### config.mk
export PLATFORM = asap7
export DESIGN_NAME = fpu_mul_arbiter
export DESIGN_NICKNAME = d
export VERILOG_FILES = /design/src/rtl/fpu_mul_arbiter.sv
export SDC_FILE = /design/constraint.sdc
export NUM_CORES = 1
export LEC_CHECK = 0
export BUFFER_PORTS_ARGS = -buffer_cell BUFx4_ASAP7_75t_R
export CAP_MARGIN = 20
export CORE_MARGIN = 1
export CORE_UTILIZATION = 48
export CORNER = WC
export DETAILED_ROUTE_END_ITERATION = 10
export PLACE_DENSITY = 0.83
export SKIP_CTS_REPAIR_TIMING = 1
export SYNTH_ARGS = -nofsm -noshare
export SYNTH_HDL_FRONTEND = slang
export SYNTH_SLANG_ARGS = --single-unit
### constraint.sdc
# times in ps, capacitances in fF
create_clock -name i_clk -period 680 [get_ports i_clk]
set_input_delay 102 -clock i_clk [delete_from_list [all_inputs] [get_ports i_clk]]
set_output_delay 102 -clock i_clk [all_outputs]
set_load 0.5 [all_outputs]
### src/rtl/fpu_mul_arbiter.sv
// Round-robin front end that shares one pipelined FPU multiplier among NUM_REQ requesters
// and routes each product back to its owner through a latency-matched tag pipeline.
module fpu_mul_arbiter #(
   parameter int NUM_REQ = 4,
   parameter int DATA_W  = 32,
   parameter int MUL_LAT = 3,
   parameter int ID_W    = $clog2(NUM_REQ)
) (
   input  logic                      i_clk,
   input  logic                      i_rst_n,
   input  logic                      i_enable,
   input  logic [NUM_REQ-1:0]        i_req_valid,
   input  logic [NUM_REQ*DATA_W-1:0] i_req_a,
   input  logic [NUM_REQ*DATA_W-1:0] i_req_b,
   output logic [NUM_REQ-1:0]        o_req_ready,
   output logic                      o_mul_valid,
   output logic [DATA_W-1:0]         o_mul_a,
   output logic [DATA_W-1:0]         o_mul_b,
   input  logic [DATA_W-1:0]         i_mul_result,
   output logic [NUM_REQ-1:0]        o_rsp_valid,
   output logic [DATA_W-1:0]         o_rsp_data,
   output logic                      o_busy
);

   logic [NUM_REQ-1:0] grant;
   logic [ID_W-1:0]    grant_id;
   logic [ID_W-1:0]    ptr;
   logic [ID_W-1:0]    ptr_next;
   logic [ID_W-1:0]    idx;
   logic               found;
   int                 sum;
   logic [DATA_W-1:0]  sel_a;
   logic [DATA_W-1:0]  sel_b;

   logic               vld_p0;
   logic [ID_W-1:0]    id_p0;
   logic [DATA_W-1:0]  mul_a_p0;
   logic [DATA_W-1:0]  mul_b_p0;

   logic [MUL_LAT:1]   tag_vld;
   logic [ID_W-1:0]    tag_id [1:MUL_LAT];

   logic [NUM_REQ-1:0] rsp_valid;
   logic [DATA_W-1:0]  rsp_data;

   // Search from the pointer, wrapping modulo NUM_REQ (which need not be a power of two)
   always_comb begin
      grant    = '0;
      grant_id = '0;
      found    = 1'b0;
      idx      = '0;
      sum      = 0;
      for (int i = 0; i < NUM_REQ; i++) begin
         sum = int'(ptr) + i;
         if (sum >= NUM_REQ) sum = sum - NUM_REQ;
         idx = ID_W'(sum);
         if (i_enable && !found && i_req_valid[idx]) begin
            found       = 1'b1;
            grant[idx]  = 1'b1;
            grant_id    = idx;
         end
      end
   end

   always_comb begin
      sel_a = '0;
      sel_b = '0;
      for (int k = 0; k < NUM_REQ; k++) begin
         if (grant[k]) begin
            sel_a = i_req_a[k*DATA_W +: DATA_W];
            sel_b = i_req_b[k*DATA_W +: DATA_W];
         end
      end
   end

   assign ptr_next    = (grant_id == ID_W'(NUM_REQ-1)) ? '0 : grant_id + 1'b1;
   assign o_req_ready = grant;

   // Stage p0: issue register feeding the multiplier
   always_ff @(posedge i_clk or negedge i_rst_n) begin
      if (!i_rst_n) begin
         vld_p0   <= 1'b0;
         ptr      <= '0;
         mul_a_p0 <= '0;
         mul_b_p0 <= '0;
      end else begin
         vld_p0 <= |grant;
         if (|grant) begin
            ptr      <= ptr_next;
            mul_a_p0 <= sel_a;
            mul_b_p0 <= sel_b;
         end
      end
   end

   always_ff @(posedge i_clk) begin
      if (|grant) id_p0 <= grant_id;
   end

   assign o_mul_valid = vld_p0;
   assign o_mul_a     = mul_a_p0;
   assign o_mul_b     = mul_b_p0;

   // Tag pipeline: stage MUL_LAT lines up with the product on i_mul_result
   always_ff @(posedge i_clk or negedge i_rst_n) begin
      if (!i_rst_n) begin
         tag_vld <= '0;
      end else begin
         tag_vld[1] <= vld_p0;
         for (int s = 2; s <= MUL_LAT; s++) tag_vld[s] <= tag_vld[s-1];
      end
   end

   always_ff @(posedge i_clk) begin
      tag_id[1] <= id_p0;
      for (int s = 2; s <= MUL_LAT; s++) tag_id[s] <= tag_id[s-1];
   end

   // Response stage: one-cycle strobe to the owner, data bus holds between products
   always_ff @(posedge i_clk or negedge i_rst_n) begin
      if (!i_rst_n) begin
         rsp_valid <= '0;
         rsp_data  <= '0;
      end else begin
         rsp_valid <= tag_vld[MUL_LAT] ? (NUM_REQ'(1) << tag_id[MUL_LAT]) : '0;
         if (tag_vld[MUL_LAT]) rsp_data <= i_mul_result;
      end
   end

   assign o_rsp_valid = rsp_valid;
   assign o_rsp_data  = rsp_data;
   assign o_busy      = vld_p0 | (|tag_vld) | (|rsp_valid);

endmodule
==> results of run 1 <==
-- metal layers --
metal | global-route usage | share of wire
M2 | 0.278 | 0.29
M4 | 0.0803 | 0.18
M5 | 0.0743 | 0.092
M6 | 0 | 0
M7 | 0 | 0
M3 | 0.256 | 0.44
-- worst paths after layout --
path,end,slack (ps),from,cells past startpoint
min,o_mul_a[0],16,i_rst_n,1
min reg2reg,tag_id[0][7],58,tag_id[0][5],1
max in group asynchronous,o_rsp_data[27],491,i_rst_n,2
max reg2reg,o_mul_a[14],78,ptr[1],8
max,o_req_ready[1],5,ptr[1],7
min in group i_clk,o_rsp_data[11],20,i_mul_result[11],2
-- sequential cells by signal, indices dropped and copies added (netlist names) --
signal	count
tag_vld	3
o_rsp_data	32
tag_id	6
id_p0	2
o_mul_a	32
ptr	2
o_mul_valid	1
o_mul_b	32
o_rsp_valid	4
-- power by group --
part	internal, mW	leakage [nW]	switching, mW
logic	0.399	1320	0.296
registers	0.287	280	0.0262
clock network	0.102	97.7	0.0690
total	0.789	1700	0.391
-- cell type report --
cell class / count / area share
clock buffer: 21 / 0.0271
timing repair inverter: 1 / 0.000293
tap: 106 / 0.0207
inverter: 122 / 0.0368
tie: 106 / 0.0311
clock inverter: 11 / 0.00615
multi-input combinational: 379 / 0.296
timing repair buffer: 439 / 0.297
sequential: 114 / 0.285
-- metrics by stage --
step / total power [mW] / setup WS (ps) / setup TNS, ps / hold WS [ps]
after global routing: 1.22 / -12.0 / -19.1 / 10.1
after global placement: 0.989 / 66.4 / 0 / 63.1
after floorplan: 0.830 / 118 / 0 / 62.6
final: 1.18 / 5.49 / 0 / 16.2
after detailed placement: 0.997 / 56.8 / 0 / 63.2
after CTS: 1.17 / -37.1 / -116 / 17.5
-- synth_stat cells, types with 2 or more instances --
cell type | n | area (sq um)
BUFx12f | 11 | 2.89
NAND2x1 | 2 | 0.175
DFFHQNx1 | 8 | 2.33
AND3x1 | 7 | 0.612
AO211x2 | 4 | 0.933
BUFx4f | 2 | 0.233
OA22x2 | 64 | 9.33
OA211x2 | 6 | 0.700
BUFx2 | 42 | 3.06
AND4x1 | 5 | 0.510
AOI21x1 | 4 | 0.467
AO21x1 | 37 | 3.24
DFFASRHQNx1 | 106 | 40.2
AND2x2 | 103 | 9.01
INVx1 | 119 | 5.21
BUFx6f | 4 | 0.583
AO221x1 | 64 | 9.33
OR2x2 | 3 | 0.262
AO32x1 | 65 | 7.58
BUFx3 | 8 | 0.700
AOI22x1 | 3 | 0.437
INVx3 | 2 | 0.146
OR3x1 | 3 | 0.262
-- kinds of logic (layout without fill, tap and decap cells) --
| logic type | after synthesis | count (layout) | share of synthesized area |
|---|---|---|---|
| compound gates | 250 | 250 | 0.327 |
| other cells | 1 | 106 | 0.000440 |
| flops | 114 | 114 | 0.427 |
| simple gates | 129 | 129 | 0.116 |
| buf+inv | 189 | 594 | 0.129 |
-- worst register-to-register path: cells and delay by family, from the launching register on --
| kind | cells | stage delay [ps] |
|---|---|---|
| AO/OA/AOI/OAI | 6 | 298 |
| flip-flops | 1 | 126 |
| buffers and inverters | 2 | 144 |
==> results.yml, run 1 <==
power:
  cellPowerDensity_mw_per_mm2: 7910
  leakage_nw: 1700
  max-vdd-ir-drop_mv: 2.79
place:
  dpl_cell_area_sq_um: 143
  port-buffer-count: 400
  dp_hpwl_um: 2440
  place_congestion: 0.603
  dp_cells: 1252
final_layout:
  final_cell_mix: "401 x BUFx4, 118 x INVx1, 106 x DFFASRHQNx1, 106 x TIEHIx1, 103 x AND2x2"
  nFillCells: 1061
  layoutNonFillerInstCount: 1299
  synthToLayoutAreaGrowth_pct: 50.1
  nNetsFinal: 1475
  fin_area_sq_um: 149
  layout.cells.most_common: "BUFx4"
  seq_area_sq_um: 42.5
  layout-drive-gt1-share: 0.553
  antennaDiodeCount: 0
  multi_input_area_sq_um: 44.2
  utilization: 0.726
floorplan:
  die_y_um: 16.4
  rows: 53
  die-area_sq_um: 269
  die_w_um: 16.4
  io-pin-count: 401
  core_area_sq_um: 206
  start_util: 0.484
route:
  drt-pass1-iter-count: 5
  wl_m3_um: 1370
  viasPerCell: 7.18
  m2_length_um: 918
  drc: 0
  routedWlPerCell_um: 2.42
  ant_nets: 0
  dr_total_vias: 9328
  dr_wl_m4_um: 561
  detail_route.iter0.violations: 309
  wl_um: 3140
clock_network:
  clock_latency_ps: 122
  numCtsBuffers: 17
  cts_buffer_depth: 2
  h-tree-depth: 4
  clkTransAtPathRegs_ps: 22
  clkSinkCount: 114
  cts_root_buf: "BUFx4"
  cts_tree: "done"
hold_path:
  hold_path.class: "input port to asynchronous set/reset pin"
logic_synthesis:
  async_reset_ff_frac: 0.930
  synth_warnings: 2
  synthDistinctLibCells: 34
  synthesis.area_sq_um: 99.5
  synthesis.instances: 683
  ys_seq_area_frac: 0.427
  avgSynthCellArea_sq_um: 0.146
  ys.flop_type: "DFFASRHQNx1"
  ys_ff_latch: 114
worst_setup_path:
  crit_slowest_cell: "DFFASRHQNx1"
  crit_path_end_kind: "output port"
  critPathKind: "flop to output port"
  critPathMaxFanout: 21
  crit_buf_inv: 4
  critical-path-top-delay-family: "buffers and inverters"
  cp.required_ps: 578
  max_stage_delay_ps: 126
  crit_chain: "BUFx3 -> AO211x2 -> AO32x1 -> AOI22x1 -> INVx4 -> BUFx6f -> BUFx4"
  critPathLaunchType: "flop"
  crit_arrival_ps: 573
grt:
  grt.overflow.total: 0
  grt_pass1_wl_um: 4630
  grt_max_degree: 58
  grt_pass1_vias: 8854
  grt_usage: 0.138
timing:
  setup_violations: 0
  maxSlewHeadroom: 0.379
  slew_violations: 0
  hold_violations: 0
  min_period_ps: 675
  max_clock_freq_ghz: 1.48
  min_period_over_period: 0.992
  tightest_slew_ps: 199
  finalClockSkew_ps: 7.65
  rsz0062_at_grt: "true"
flow_run:
  drv_cap: 0
status:
  outcome: "finished, final reports clean"
Power figures use the tool's default switching activity.
==> inputs of run 2 (changes only) <==
--- a/config.mk
+++ b/config.mk
@@ -12,6 +12,7 @@
 export CORNER = WC
 export DETAILED_ROUTE_END_ITERATION = 10
 export PLACE_DENSITY = 0.83
+export SETUP_SLACK_MARGIN = 2.0
 export SKIP_CTS_REPAIR_TIMING = 1
 export SYNTH_ARGS = -nofsm -noshare
 export SYNTH_HDL_FRONTEND = slang
==> constraint.sdc (replaced) <==
# times in ps, capacitances in fF
create_clock -name i_clk -period 680 [get_ports i_clk]
set_input_delay 34 -clock i_clk [delete_from_list [all_inputs] [get_ports i_clk]]
set_output_delay 34 -clock i_clk [all_outputs]
set_load 0.5 [all_outputs]
==> run 2 against run 1 <==
Clock power grew 2%. Wire length increased by 18%. First-iteration DRC count increased by 26%. Critical path depth grew 2. Sequential share of layout area down 3.2 points. Largest cell class unchanged. Setup slack improved by 3.6 ps. Worst hold slack worse by 16 ps. Sequential cell count unchanged. Sequential power is 1% higher. Clock skew grew 0.52 ps.
==> results.yml, run 2 (synthesized netlist as in run 1, its figures left out) <==
worst_setup_path:
  critPathKind: "flop to output port"
  max_stage_delay_ps: 135
  critPathMaxFanout: 28
  crit_chain: "BUFx3 -> AND2x2 -> AO211x2 -> AOI221x1 -> AOI22x1 -> NAND2x1 -> BUFx6f -> AND2x4 -> BUFx4"
  crit_slowest_cell: "DFFASRHQNx1"
  crit_buf_inv: 3
  crit_path_end_kind: "output port"
  critPathLaunchType: "flop"
  crit_arrival_ps: 637
  critical-path-top-delay-family: "compound AO/OA/AOI/OAI gates"
  cp.required_ps: 646
place:
  dp_hpwl_um: 2410
  place_congestion: 0.604
  dpl_cell_area_sq_um: 142
  port-buffer-count: 400
clock_network:
  cts_root_buf: "BUFx4"
  cts_buffer_depth: 2
  numCtsBuffers: 17
  clkSinkCount: 114
  h-tree-depth: 4
  cts_tree: "done"
  clkTransAtPathRegs_ps: 23
  clock_latency_ps: 122
status:
  outcome: "finished, final reports clean"
final_layout:
  antennaDiodeCount: 0
  nNetsFinal: 1720
  synthToLayoutAreaGrowth_pct: 68.8
  layout.cells.most_common: "BUFx4"
  utilization: 0.817
  fin_area_sq_um: 168
  layout-drive-gt1-share: 0.629
  final_cell_mix: "401 x BUFx4, 268 x BUFx2, 118 x INVx1"
floorplan:
  die_w_um: 16.4
  die_y_um: 16.4
  die-area_sq_um: 269
  core_area_sq_um: 206
  rows: 53
  io-pin-count: 401
  start_util: 0.484
timing:
  min_period_ps: 671
  tightest_slew_ps: 214
  setup_violations: 0
  rsz0062_at_grt: "true"
  max_clock_freq_ghz: 1.49
  slew_violations: 0
  finalClockSkew_ps: 8.17
  hold_violations: 0
  min_period_over_period: 0.987
  maxSlewHeadroom: 0.330
route:
  drc: 0
  detail_route.iter0.violations: 388
  wl_um: 3700
  ant_nets: 0
  drt-pass1-iter-count: 5
  routedWlPerCell_um: 2.40
  viasPerCell: 7.03
  dr_total_vias: 10900
power:
  seqPwrFrac: 0.248
  cellPowerDensity_mw_per_mm2: 7630
  pwr-share-comb: 0.615
  max-vdd-ir-drop_mv: 4.14
  leakage_nw: 1990
  sw_frac_of_total: 0.335
  power_switching_mw: 0.429
  p_int_mw: 0.850
  clkPwrFrac: 0.137
grt:
  grt_pass1_vias: 8742
  grt_usage: 0.139
  grt_pass1_wl_um: 4660
  grt.overflow.total: 0
  grt_max_degree: 73
hold_path:
  hold_path.class: "input port to flop"
flow_run:
  drv_cap: 0
-- run 2: cell count changes in the layout (fill, tap and decap cells not counted), sizes merged --
cell,delta
BUF,+244
CKINVDC,+1
-- run 2: final timing paths --
kind                              startpoint              to  slack, ps  cells past startpoint
worst max-delay path                  ptr[0]  o_req_ready[3]          9                      9
worst min-delay path             i_req_b[79]     o_mul_b[15]        0.7                      3
worst max register to register        ptr[0]      o_mul_b[5]         14                     11
worst min register to register  tag_id[0][5]    tag_id[0][7]         57                      1
max in group asynchronous            i_rst_n     o_mul_b[21]        549                      5
min in group asynchronous            i_rst_n      o_mul_a[0]         17                      5
-- run 2: layout make-up --
cell class,instances,area [sq um]
Clock buffer,20,3.92
Clock inverter,12,1.40
Fill cell,802,37.6
Inverter,122,5.45
Multi-Input combinational cell,379,44.2
Sequential cell,114,42.5
Tap cell,106,3.09
Tie cell,106,4.64
Timing Repair Buffer,684,62.6
Timing Repair inverter,1,0.0437
-- run 2: metal layers --
layer	share of wire	GRT usage	wire, um
M6	0	0	0
M3	0.47	0.254	1750
M7	0.0011	0	4
M4	0.18	0.0794	680
M2	0.26	0.285	968
M5	0.081	0.0740	299
-- run 2: worst register-to-register path, stage by stage (launching register included) --
cell and delay (ps):
DFFASRHQNx1 138, BUFx3 51, AND2x2 37, AO211x2 39, AOI221x1 53, AOI22x1 38, NAND2x1 33, BUFx3 73
AO32x1 82, BUFx2 31, OA22x2 31, BUFx2 26
-- run 2: per-stage QoR --
stage | hold slack (ps) | instances | setup TNS, ps | setup WS (ps) | power [mW]
after floorplan | 5.75 | 788 | 0 | 142 | 0.830
after global placement | 62.6 | 1247 | 0 | 75.6 | 0.984
after detailed placement | 63.1 | 1247 | 0 | 65.0 | 0.990
after CTS | -68.3 | 1279 | -88.8 | -52.7 | 1.17
after global routing | -5.30 | 1544 | -38.3 | -21.6 | 1.32
final | 0.682 | 1544 | 0 | 9.04 | 1.28
-- run 2: power by group through the flow --
stage | clock network (mW) | logic [mW] | registers [mW]
finish | 0.176 | 0.788 | 0.318
global route | 0.182 | 0.817 | 0.322
CTS | 0.177 | 0.672 | 0.317
detailed placement | 0 | 0.669 | 0.321
global placement | 0 | 0.664 | 0.320
floorplan | 0 | 0.515 | 0.314
